<file path="src/rtl/barrel_pkg.sv">
// -----------------------------------------------------------------------------
// barrel_pkg
//   Shared definitions for the pipelined barrel shifter.
//   - mode_e       : 2-bit shift-mode encoding carried with every beat.
//   - stage_ctrl_t : control fields of one pipeline stage register. The data
//                    and remaining-amount fields depend on WIDTH, so they sit
//                    beside this record inside each stage.
// -----------------------------------------------------------------------------
package barrel_pkg;

  typedef enum logic [1:0] {
    MODE_ROR = 2'b00,  // rotate right
    MODE_ROL = 2'b01,  // rotate left
    MODE_LSR = 2'b10,  // logical shift right, zero fill
    MODE_ASR = 2'b11   // arithmetic shift right, sign fill
  } mode_e;

  typedef struct packed {
    logic  valid;  // stage holds a live beat
    logic  sign;   // MSB of the original operand, used as ASR fill
    mode_e mode;   // mode of the beat held in this stage
  } stage_ctrl_t;

endpackage : barrel_pkg

</file>
<file path="src/rtl/barrel_stage.sv">
// -----------------------------------------------------------------------------
// barrel_stage
//   One stage of the pipelined barrel shifter. Shifts the incoming operand by
//   STEP positions when amount bit log2(STEP) is set, otherwise passes it
//   through, and registers the result together with its control fields.
//
// Ports
//   clk, reset        : clock, synchronous active-high reset
//   i_valid           : upstream beat present
//   i_ready           : downstream can take this stage's beat on this edge
//   i_data/i_amt      : operand and full shift amount
//   i_mode/i_sign     : shift mode and original operand MSB
//   o_valid           : this stage holds a beat
//   o_data/o_amt      : registered result and amount
//   o_mode/o_sign     : registered mode and sign
// -----------------------------------------------------------------------------
module barrel_stage
  import barrel_pkg::*;
#(
  parameter  int WIDTH = 8,
  parameter  int STEP  = 1,
  localparam int AMT_W = $clog2(WIDTH)
) (
  input  logic             clk,
  input  logic             reset,
  input  logic             i_valid,
  input  logic             i_ready,
  input  logic [WIDTH-1:0] i_data,
  input  logic [AMT_W-1:0] i_amt,
  input  logic [1:0]       i_mode,
  input  logic             i_sign,
  output logic             o_valid,
  output logic [WIDTH-1:0] o_data,
  output logic [AMT_W-1:0] o_amt,
  output logic [1:0]       o_mode,
  output logic             o_sign
);

  // Amount bit that selects this stage's shift.
  localparam int BIT = $clog2(STEP);
  // Top STEP bits set: the positions vacated by a right shift.
  localparam logic [WIDTH-1:0] FILL_MASK = ~({WIDTH{1'b1}} >> STEP);

  stage_ctrl_t      r_ctrl;
  logic [WIDTH-1:0] r_data;
  logic [AMT_W-1:0] r_amt;

  logic [WIDTH-1:0] w_shifted;
  logic             w_load;

  // Bubble collapse: an empty stage always loads, a full one loads only when
  // its beat is leaving on the same edge.
  assign w_load = !r_ctrl.valid || i_ready;

  // NOTE: every always_comb output gets a default before any branch, so no
  // path leaves it unassigned and no latch is inferred.
  always_comb begin
    w_shifted = i_data;
    if (i_amt[BIT]) begin
      case (mode_e'(i_mode))
        MODE_ROR: w_shifted = (i_data >> STEP) | (i_data << (WIDTH - STEP));
        MODE_ROL: w_shifted = (i_data << STEP) | (i_data >> (WIDTH - STEP));
        MODE_LSR: w_shifted = i_data >> STEP;
        MODE_ASR: w_shifted = (i_data >> STEP) | (i_sign ? FILL_MASK : '0);
        default:  w_shifted = i_data;
      endcase
    end
  end

  // NOTE: state is updated only with non-blocking assignments so every stage
  // samples its neighbour's pre-edge value, whatever order the blocks run in.
  always_ff @(posedge clk) begin
    if (reset) begin
      // NOTE: payload registers are cleared too, not just valid, so the
      // output bus reads a defined 0 right after reset.
      r_ctrl <= '{valid: 1'b0, sign: 1'b0, mode: MODE_ROR};
      r_data <= '0;
      r_amt  <= '0;
    end else if (w_load) begin
      r_ctrl.valid <= i_valid;
      // Payload only moves with a real beat; while stalled w_load is low, so
      // the held beat stays stable on the outputs.
      if (i_valid) begin
        r_ctrl.sign <= i_sign;
        r_ctrl.mode <= mode_e'(i_mode);
        r_data      <= w_shifted;
        r_amt       <= i_amt;
      end
    end
  end

  assign o_valid = r_ctrl.valid;
  assign o_data  = r_data;
  assign o_amt   = r_amt;
  assign o_mode  = r_ctrl.mode;
  assign o_sign  = r_ctrl.sign;

endmodule : barrel_stage

</file>
<file path="src/rtl/barrel_shifter_pipe.sv">
// -----------------------------------------------------------------------------
// barrel_shifter_pipe
//   Pipelined barrel shifter with valid/ready on both sides. Stage k shifts by
//   2^k when amount bit k is set; log2(WIDTH) stages in total, one result per
//   clock when the consumer keeps out_ready high.
//
// Ports
//   clk, reset          : clock, synchronous active-high reset
//   in_valid/in_ready   : input handshake
//   in_data             : WIDTH-bit operand
//   in_amt              : shift amount 0..WIDTH-1
//   in_mode             : 00 ROR, 01 ROL, 10 LSR, 11 ASR
//   out_valid/out_ready : output handshake
//   out_data            : shifted result
//   out_mode            : mode of the result beat
// -----------------------------------------------------------------------------
module barrel_shifter_pipe
  import barrel_pkg::*;
#(
  parameter  int WIDTH = 8,
  localparam int AMT_W = $clog2(WIDTH)
) (
  input  logic             clk,
  input  logic             reset,
  input  logic             in_valid,
  output logic             in_ready,
  input  logic [WIDTH-1:0] in_data,
  input  logic [AMT_W-1:0] in_amt,
  input  logic [1:0]       in_mode,
  output logic             out_valid,
  input  logic             out_ready,
  output logic [WIDTH-1:0] out_data,
  output logic [1:0]       out_mode
);

  // Index 0 is the input beat, index k+1 is the register of stage k.
  logic [AMT_W:0]            w_valid;
  logic [AMT_W:0][WIDTH-1:0] w_data;
  logic [AMT_W:0][AMT_W-1:0] w_amt;
  logic [AMT_W:0][1:0]       w_mode;
  logic [AMT_W:0]            w_sign;

  // w_dn_ready[k]: the beat in stage k may leave on this edge.
  logic [AMT_W-1:0]          w_dn_ready;

  assign w_valid[0] = in_valid;
  assign w_data[0]  = in_data;
  assign w_amt[0]   = in_amt;
  assign w_mode[0]  = in_mode;
  assign w_sign[0]  = in_data[WIDTH-1];

  // Backpressure chain derived from the registered valid bits and out_ready
  // only, so in_ready never depends on in_valid. Stage k+1 can take stage k's
  // beat when it is empty or its own beat is leaving.
  always_comb begin
    w_dn_ready = '0;
    w_dn_ready[AMT_W-1] = out_ready;
    for (int k = AMT_W - 2; k >= 0; k--) begin
      w_dn_ready[k] = !w_valid[k+2] || w_dn_ready[k+1];
    end
  end

  assign in_ready = !w_valid[1] || w_dn_ready[0];

  for (genvar k = 0; k < AMT_W; k++) begin : g_stage
    barrel_stage #(
      .WIDTH (WIDTH),
      .STEP  (1 << k)
    ) u_stage (
      .clk     (clk),
      .reset   (reset),
      .i_valid (w_valid[k]),
      .i_ready (w_dn_ready[k]),
      .i_data  (w_data[k]),
      .i_amt   (w_amt[k]),
      .i_mode  (w_mode[k]),
      .i_sign  (w_sign[k]),
      .o_valid (w_valid[k+1]),
      .o_data  (w_data[k+1]),
      .o_amt   (w_amt[k+1]),
      .o_mode  (w_mode[k+1]),
      .o_sign  (w_sign[k+1])
    );
  end

  assign out_valid = w_valid[AMT_W];
  assign out_data  = w_data[AMT_W];
  assign out_mode  = w_mode[AMT_W];

  // Amount and sign of the last stage have no consumer; they exist only
  // because every stage is built from the same module.
  logic w_unused_tail;
  assign w_unused_tail = ^{w_amt[AMT_W], w_sign[AMT_W]};

endmodule : barrel_shifter_pipe

</file>
<file path="config.mk">
export PLATFORM = asap7
export DESIGN_NAME = barrel_shifter_pipe
export DESIGN_NICKNAME = d
export VERILOG_FILES = /design/src/rtl/barrel_pkg.sv /design/src/rtl/barrel_stage.sv /design/src/rtl/barrel_shifter_pipe.sv
export SDC_FILE = /design/constraint.sdc
export NUM_CORES = 1
export LEC_CHECK = 0
export BUFFER_PORTS_ARGS = -buffer_cell BUFx2_ASAP7_75t_R
export CAP_MARGIN = 25
export CORE_ASPECT_RATIO = 0.8
export CORE_MARGIN = 1
export CORE_UTILIZATION = 40
export CORNER = TC
export CTS_CLUSTER_SIZE = 40
export DETAILED_ROUTE_END_ITERATION = 16
export HOLD_SLACK_MARGIN = 3.0
export PLACE_DENSITY = 0.61
export SYNTH_ARGS = -nofsm -noshare
export SYNTH_HDL_FRONTEND = slang
export SYNTH_SLANG_ARGS = --single-unit
</file>
<file path="constraint.sdc">
# times in ps, capacitances in fF
create_clock -name clk -period 520 [get_ports clk]
set_input_delay 52 -clock clk [delete_from_list [all_inputs] [get_ports clk]]
set_output_delay 52 -clock clk [all_outputs]
set_load 0.5 [all_outputs]
</file>
## After elaboration in Yosys (flattened, before gate mapping)

Cells that the tools add are included.
W data, S select, Z words.

- Flip-flop bits (word level): 41
- Bits of input ports: 17
- Logic and storage cells: 52

- Equality and inequality tests: 9
- Mux-type cells: 9
- Bitwise operators: 8
- Reduce and logical (&&, ||, !) cells: 13

Operators by type and width:

| cell | count |
|---|---|
| $pmux W8 S4 | 2 |
| $mux W8 | 6 |
| $pmux W8 S3 | 1 |
| $or A4 B8 Y8 | 2 |
| $or A6 B8 Y8 | 2 |
| $or A7 B8 Y8 | 2 |
| $eq A2 B2 Y1 const B | 6 |
| $or A8 B1 Y8 | 1 |
| $or A8 B2 Y8 | 1 |
| $eq A2 B1 Y1 const B | 3 |
| $logic_not A2 Y1 | 3 |
| $reduce_and A2 Y1 | 3 |
| $logic_not A1 Y1 | 3 |
| $logic_or A1 B1 Y1 | 3 |
| $reduce_or A2 Y1 | 1 |

## Longest topological paths before layout

Gate-level depths: netlist (run 1).

- Word-level depth: 5
- Mapped depth: 5
- Mapped depth without buffers: 4

## Modules after synthesis

Synthesis (run 1) repeated with hierarchy kept, for this count alone.

- Cells, all modules: 286
- Area total of the unflattened synthesis: 34.628 µm²

By module, submodules not included:

| module | instances | cells each | area each (µm²) |
|---|---|---|---|
| barrel_stage at g_stage[1].u_stage | 1 | 98 | 11.649 |
| barrel_stage at g_stage[0].u_stage | 1 | 98 | 11.620 |
| barrel_stage at g_stage[2].u_stage | 1 | 84 | 10.935 |
| barrel_shifter_pipe | 1 | 6 | 0.423 |

## Worst setup path after synthesis (run 1)

OpenSTA, ideal clock, no wires.

- Kind: register -> register
- From: register g_stage[1].u_stage.r_ctrl, in the netlist g_stage[1].u_stage.o_valid
- To: register g_stage[0].u_stage.r_data[7]
- Arrival time: 211.2 ps
- Required time: 499.9 ps
- Slack: 288.6 ps
- Cell stages (with the launch flop): 6
- Cells stage by stage: DFFHQNx1 -> OR4x1 -> BUFx6f -> NAND2x1 -> BUFx2 -> OA211x2

- Cells in the longest elaborated chain, start to end: 4

Ends and longest elaborated chain:

| what | line | RTL |
|---|---|---|
| from (decl) | barrel_stage.sv:44 | `stage_ctrl_t r_ctrl;` |
| from (signal assigned) | barrel_stage.sv:76 | `r_ctrl <= '{valid: 1'b0, sign: 1'b0, mode: MODE_ROR};` |
| $logic_not A1 Y1 | barrel_shifter_pipe.sv:59 | `w_dn_ready[k] = !w_valid[k+2] \|\| w_dn_ready[k+1];` |
| $logic_or A1 B1 Y1 | barrel_shifter_pipe.sv:59 |  |
| $logic_or A1 B1 Y1 | n/a |  |
| named net in_ready | barrel_shifter_pipe.sv:26 | `output logic in_ready,` |
| $reduce_and A2 Y1 (no source line) | n/a |  |
| to (signal assigned) | barrel_stage.sv:86 | `r_data <= w_shifted;` |
| to (decl) | barrel_stage.sv:45 | `logic [WIDTH-1:0] r_data;` |

The timed path passes the listed nets, and every way through them passes these cells.
A chain may end at the register's enable or synchronous reset.

## Worst setup path after layout (run 1)

- From: register g_stage[1].u_stage.r_ctrl, in the netlist g_stage[1].u_stage.o_valid
- To: output port in_ready

- Cells in the longest elaborated chain, start to end: 3

Ends and longest elaborated chain:

| what | line | RTL |
|---|---|---|
| $logic_not A1 Y1 | barrel_shifter_pipe.sv:59 |  |
| $logic_or A1 B1 Y1 | barrel_shifter_pipe.sv:59 |  |
| $logic_or A1 B1 Y1 | barrel_shifter_pipe.sv:63 | `assign in_ready = !w_valid[1] \|\| w_dn_ready[0];` |
| to (decl) | barrel_shifter_pipe.sv:26 |  |

No other way between the ends.

==> results of run 1 <==
==> registers in the layout, indices dropped and copies added, names as in the netlist <==
register	flops
g_stage.u_stage.o_mode	6
g_stage.u_stage.o_valid	3
g_stage.u_stage.o_sign	2
g_stage.u_stage.o_data	24
g_stage.u_stage.o_amt	3
==> power groups by stage <==
stage / Sequential (µW) / Clock [µW] / Combinational (µW)
3_3_place_gp: 102 / 0 / 32.2
3_5_place_dp: 102 / 0 / 32.3
2_1_floorplan: 99.8 / 0 / 27.8
6_report: 97.9 / 60.2 / 32.3
4_1_cts: 97.8 / 59.9 / 32.4
5_1_grt: 98.3 / 62.7 / 34.0
==> routing by layer <==
layer  up-vias  track usage [%]  part of all wire (%)
M1         885                -                     -
M2        1232            17.39                    47
M3          97            10.62                    43
M4          24            2.231                   7.4
M5           0            1.512                   2.6
M6           0                0                     0
M7           -                0                     0
==> worst reg2reg max path: cells and delay by family, from the launching register on <==
family	cells	stage delay, ps
and+or+nand+nor	2	137
DFF	1	75
AOI/OAI and AO/OA	1	46
==> cells by family (layout without fill, tap and decap cells) <==
family	Yosys count	after routing
flops	38	38
simple gates	49	49
compound gates	97	97
buf+inv	50	71
==> placed cells by master, fill, tap and decap left out, drive strengths merged, types with 2 or more instances in the layout <==
cell	count
NOR2	2
AOI21	6
AOI211	4
AND3	6
OR2	7
DFFHQN	38
AO221	4
BUF	35
AOI221	6
AO32	10
AO21	22
OA21	17
AND2	2
OR3	17
INV	36
OA211	27
NAND2	14
==> stage by stage <==
| step | util, % | cell area (µm²) | cells | worst slack, ps |
|---|---|---|---|---|
| after floorplan | - | 29.48 | 234 | 288.6 |
| after global placement | 44.35 | 32.05 | 304 | 216.2 |
| after detailed placement | 44.35 | 32.05 | 304 | 212.8 |
| after CTS | 45.56 | 32.92 | 311 | 234.2 |
| after global routing | 45.56 | 32.92 | 311 | 222.8 |
| final | 45.56 | 32.92 | 311 | 234.1 |
==> worst max-delay path by stage <==
stage                                                      endpoint  slack (ps)
after detailed placement  g_stage[0].u_stage.o_data[3]$_SDFFE_PP0P_         213
after global routing                                       in_ready         223
after global placement    g_stage[0].u_stage.o_data[2]$_SDFFE_PP0P_         216
after CTS                                                  in_ready         234
final                                                      in_ready         234
after floorplan           g_stage[0].u_stage.o_data[7]$_SDFFE_PP0P_         289
==> area by class of cell <==
| class | count | area (µm²) |
|---|---|---|
| tap | 56 | 1.633 |
| inverter | 36 | 1.575 |
| multi-input combinational | 146 | 15.72 |
| sequential | 38 | 11.08 |
| clock buffer | 7 | 0.8748 |
| timing repair buffer | 28 | 2.041 |
| fill | 391 | 39.34 |
==> impl_results.md, run 1 <==
* Total Wirelength at 578 µm
* Max cap viols at 0
* Final slew viol count at 0
* P_sw at 50.69 µW
* Critical path peak fanout at 9
* DRT M2 WL at 273 µm
* Post-synthesis adder-cell area fraction at 0%
* Tmin final at approximately 290 ps
* Count of final hold-check violations at 0
* Yosys Warn Count at 1
* Clock-pin slew on the worst setup and hold paths at 36 ps
* RSZ-0062 raised after global routing: no
* Cells after Synth at 234
* Sw Share at 26.62%
* Slew @ Worst Pin at between 150 and 200 ps
* XOR/XNOR share of the synthesized area at 0%
* Share of post-route cells with drive strength above 1 at 34.51%
* Post-route clock period utilization at 54.98%
* Most frequent cell after synthesis: DFFHQNx1
* DRT iter0 DRCs at 68
* CP max stage cell: DFFHQNx1
* First-pass DRT Iterations at 4
* DIE AREA at 112.2 µm²
* Post-synth ARST share at 0%
* PwrDens at a little under 6000 nW/µm²
* Cts bufs inserted at 5
* Cell taking the most area after synthesis: DFFHQNx1
* Total negative slack at 0 ps
* Worst Reg-to-Reg Cells at 3
* Routed M4 length at 43 µm
* WS Path Type: flop to output pin
* Complex-gate fraction of the synthesized area at 38.33%
* Worst path max stage delay at around 75 ps
* Placer Congestion at 0.5443
* First-pass GRT wire length at approximately 940 µm
* Reg2reg end: g_stage[0].u_stage.o_data[7]$_SDFFE_PP0P_
* Ranking of synthesized cells by area: DFFHQNx1 38%, OA211x2 11%, AO21x1 6.5%, OA21x2 5.9%, INVx1 5.3%
* Routed length per instance at 1.859 µm
* Most common library cells after synthesis: 38 x DFFHQNx1, 36 x INVx1, 27 x OA211x2, 22 x AO21x1
* Post-DP HPWL at approximately 420 µm
* Die W at 11.60 µm
* Status: finished clean
* Avg Cell Area, Syn at 0.1260 µm²
* Synth Cell Area at 29.48 µm²
* CP Data Arrival Time at 234 ps
* # diodes at 0
* Vias in the first global route at 2019
* Post-CTS sizing at 0
* Critical hold path startpoint: in_amt[1]
* Clock Tree Buf Depth at 2
* Clock power share at a little under a third
* Prevailing post-synth register cell: DFFHQNx1
* Final layout net count at 272
* DR WL M3 at about 250 µm
* LEAKAGE at 0.02684 µW
* CTS tree: done
* Max_slew headroom at between 40% and 50%
* Clock Tree Root: BUFx2
* Largest net degree at the start of global routing at 32
* Reg-to-reg critical path startpoint: g_stage[1].u_stage.o_valid$_SDFFE_PP0P_
* CP Cell Sequence: OR4x1 -> BUFx2
* Die span in y at 9.678 µm
* GR Overflow Total at 0
* Power Internal at ~140 µW
* ANT nets after route at 0
* Starting Density at 40.80%
* Worst vdd ir at about 1.8 mV
* Hold endpoint: g_stage[0].u_stage.o_amt[1]$_SDFFE_PP0P_
* Crit-path leading delay family: flip-flops
* Core area at 72.26 µm²
* Vias/cell at 7.196
* Critical path data required time at 468 ps
* Skew-Pair Late Insertion Delay at 54 ps
* Hold Crit Depth at 2
* Pwr Total at around 190 µW
* Setup Buffers After CTS at 0
* CTS sink count at 38
* Max Freq at 3497 MHz
* I/O Buffers at 28
* Syn Nets at 251
* Crit path depth at 2
* Residual DRC count at 0
* Top-area cell type share of the netlist area at 37.59%
* Final setup violation count at 0
* H-tree Lvls at 2
* Flops & latches, synth at 38
* Worst min path class: input port to flop
* Hold buffer count at CTS at 0
* WP buf/inv at 1
* CP endpoint kind: output pin
* Seq/Total Area, Yosys at a little under two fifths
* Hold Slack at between 20 and 25 ps
* Logic pwr share at 17.0%
* Startpoint Class: flop
* Simple-gate portion of the synthesized area at 14.99%
* Area grow syn2layout at 11.67%
* GRT Total Usage at 6.491%
* Seq pwr share at 51.4%
* Largest family of logic cells by synthesized area: compound AO/OA/AOI/OAI gates
* Distinct cell type count of the synthesized netlist at 21
* Worst reg2reg setup slack at 251 ps
* Crit. Startpoint: g_stage[1].u_stage.o_valid$_SDFFE_PP0P_
* Vias post-DR at roughly 2200
* Top-Level Pins at 29
* Setup Skew at about 5.0 ps
* # rows at 28
No activity file was read; power rests on OpenSTA's default activity.
==> inputs of run 2 (changes only) <==
==> constraint.sdc (replaced) <==
# times in ps, capacitances in fF
create_clock -name clk -period 280 [get_ports clk]
set_input_delay 28 -clock clk [delete_from_list [all_inputs] [get_ports clk]]
set_output_delay 28 -clock clk [all_outputs]
set_load 0.5 [all_outputs]
==> run 2 against run 1 <==
  * Clock skew grew 1.0 ps
  * Design area grew 3.2%
  * Utilization is 1.5 points higher
  * Critical path depth up 1
  * Critical path type is now flop to flop
  * Via count fell by 0.67%
  * Total power rose by 96%
  * First-iteration DRC count rose by 60%
  * Worst setup slack got worse by 210 ps
  * Largest power group unchanged
  * Hold slack worse by 16 ps
  * Sequential share of layout area fell by 1.1 points
  * Sequential cell count unchanged
==> impl_results.md, run 2 (synthesis gave the netlist of run 1 again) <==
* GRT M2 Usage at 15.32% (-2.1 points)
* Post-DP HPWL at 424.5 µm (about the same)
* GRT Total Usage at 6.132% (-0.36 points)
* Startpoint Class: flop
* Starting Density at 40.80% (unchanged)
* Worst vdd ir at 3.939 mV (+120%)
* Routed length per instance at 1.699 µm (-8.6%)
* Most frequent cells in the layout: 38 x DFFHQNx1, 37 x BUFx2, 36 x INVx1
* Worst slack, placed at 26.95 ps (-185.8 ps)
* Clock Tree Buf Depth at 2 (unchanged)
* Status: finished clean
* Die W at 11.60 µm (unchanged)
* First-pass DRT Iterations at 4 (unchanged)
* WS Path Type: flop to flop
* Crit-path leading delay family: simple AND/OR/NAND/NOR gates
* Post-route clock period utilization at 90.63%
* Layout fillers at 396 (+1.3%)
* Share of post-route cells with drive strength above 1 at 37.22% (+2.7 points)
* Most Used Layer, Global Route: M2
* Area grow syn2layout at 15.28%
* Vias in the first global route at 1994 (-1.2%)
* Core area at 72.26 µm² (unchanged)
* Top-Level Pins at 29 (unchanged)
* Die span in y at 9.678 µm (unchanged)
* I/O Buffers at 28 (unchanged)
* Total Wirelength at 547 µm (-5.4%)
* H-tree Lvls at 2 (unchanged)
* Vias post-DR at 2223 (-0.67%)
* Slew @ Worst Pin at 97.51 ps (-65.76 ps)
* Residual DRC count at 0 (unchanged)
* Final setup violation count at 0 (unchanged)
* Final layout net count at 282 (+3.7%)
* DRT iter0 DRCs at 109 (+60%)
* Critical path peak fanout at 14 (+5)
* ANT nets after route at 0 (unchanged)
* CP endpoint kind: flop
* Total negative slack at 0 ps (unchanged)
* Placer Congestion at 0.5281 (-3.0%)
* Worst path max stage delay at 69 ps (-6 ps)
* Cts bufs inserted at 5 (unchanged)
* Final slew viol count at 0 (unchanged)
* First-pass GRT wire length at 878 µm (-6.1%)
* DIE AREA at 112.2 µm² (unchanged)
* Tmin final at 253.8 ps
* Count of final hold-check violations at 0 (unchanged)
* Final setup margin at 26.24 ps (-207.8 ps)
* Largest net degree at the start of global routing at 19 (-41%)
* Max_slew headroom at 69.53% (+21 points)
* Clock Tree Root: BUFx2
* Grt M3 use at 10.51% (-0.12 points)
* CTS sink count at 38 (unchanged)
* Setup Skew at 6.006 ps (+1.034 ps)
* PwrDens at 11000 nW/µm² (+90%)
* Vias/cell at 6.904 (-4.1%)
* Skew-Pair Late Insertion Delay at 55 ps (about the same)
* WP buf/inv at 0 (-1)
* Max cap viols at 0 (unchanged)
* Clock-pin slew on the worst setup and hold paths at 38 ps (+2 ps)
* CP max stage cell: DFFHQNx1
* Max reg flops at 24 (unchanged)
* Critical path data required time at 323 ps (-145 ps)
* CP Data Arrival Time at 297 ps (+63 ps)
* RSZ-0062 raised after global routing: no
* GR Overflow Total at 0 (unchanged)
* Commonest non-fill, non-tap cell in the layout: DFFHQNx1
* # diodes at 0 (unchanged)
* # rows at 28 (unchanged)
* Worst min path class: input port to flop
* CP Cell Sequence: OR4x1 -> NAND2x1 -> OA211x2
* CTS tree: done
* M4 GRT Util at 2.266% (+0.035 points)
* Max Freq at slightly below 4000 MHz
* LEAKAGE at 0.02825 µW (+5.3%)
==> run 2: changes by cell type in the layout (fill, tap and decap cells not counted), sizes merged <==
| cell | delta |
|---|---|
| BUF | +11 |
==> run 2: path summary, 6_finish.rpt <==
kind / slack (ps) / startpoint / cells past startpoint / end
worst min register to register: 57 / g_stage[0].u_stage.o_valid$_SDFFE_PP0P_ / 1 / g_stage[1].u_stage.o_valid$_SDFFE_PP0P_
worst max-delay path: 26 / g_stage[2].u_stage.o_valid$_SDFFE_PP0P_ / 3 / g_stage[0].u_stage.o_data[7]$_SDFFE_PP0P_
worst max register to register: 26 / g_stage[2].u_stage.o_valid$_SDFFE_PP0P_ / 3 / g_stage[0].u_stage.o_data[7]$_SDFFE_PP0P_
worst min-delay path: 8 / out_ready / 3 / g_stage[1].u_stage.o_valid$_SDFFE_PP0P_
==> run 2: final cells by class <==
class | count | area, µm² | share of cell area, %
Multi-Input combinational cell | 146 | 15.72 | 46.25
Timing Repair Buffer | 38 | 2.858 | 8.408
Sequential cell | 38 | 11.08 | 32.60
Clock buffer | 8 | 1.123 | 3.303
Inverter | 36 | 1.575 | 4.633
Tap cell | 56 | 1.633 | 4.805
==> run 2: metal layers <==
layer | vias up | wire length, µm
M1 | 906 | -
M2 | 1172 | 242
M3 | 121 | 241
M4 | 24 | 47
M5 | 0 | 15
M6 | 0 | 0
M7 | - | 0
==> run 2: worst min-delay path, delay by kind of cell <==
family	cells	cell delay (ps)
and+or+nand+nor	1	26
AOI/OAI and AO/OA	1	12
buffers and inverters	1	16
==> run 2: power breakdown <==
| part | switching, µW | internal [µW] | leakage (µW) |
|---|---|---|---|
| sequential | 8.70 | 171 | 0.00853 |
| clock | 55.0 | 74.8 | 0.00150 |
| combinational | 30.8 | 33.5 | 0.0182 |
| total | 94.5 | 279 | 0.0283 |
==> run 2: timing repair <==
action / in CTS / in global routing
hold buffers: 4 / 0
setup buffers: 0 / 0
hold endpoints to repair: 4 / 0
resized for setup: 0 / 0
==> run 2: stage by stage <==
stage          utilization (%)  hold slack [ps]  power [µW]  area, µm²  std cells
6_report                 47.03            8.013       373.9      33.99        322
2_1_floorplan                -            47.40       237.0      29.48        234
4_1_cts                  47.03            7.280       376.4      33.99        322
3_3_place_gp             45.08            56.36       250.3      32.57        310
3_5_place_dp             45.08            57.86       250.3      32.57        310
5_1_grt                  47.03            5.065       384.4      33.99        322
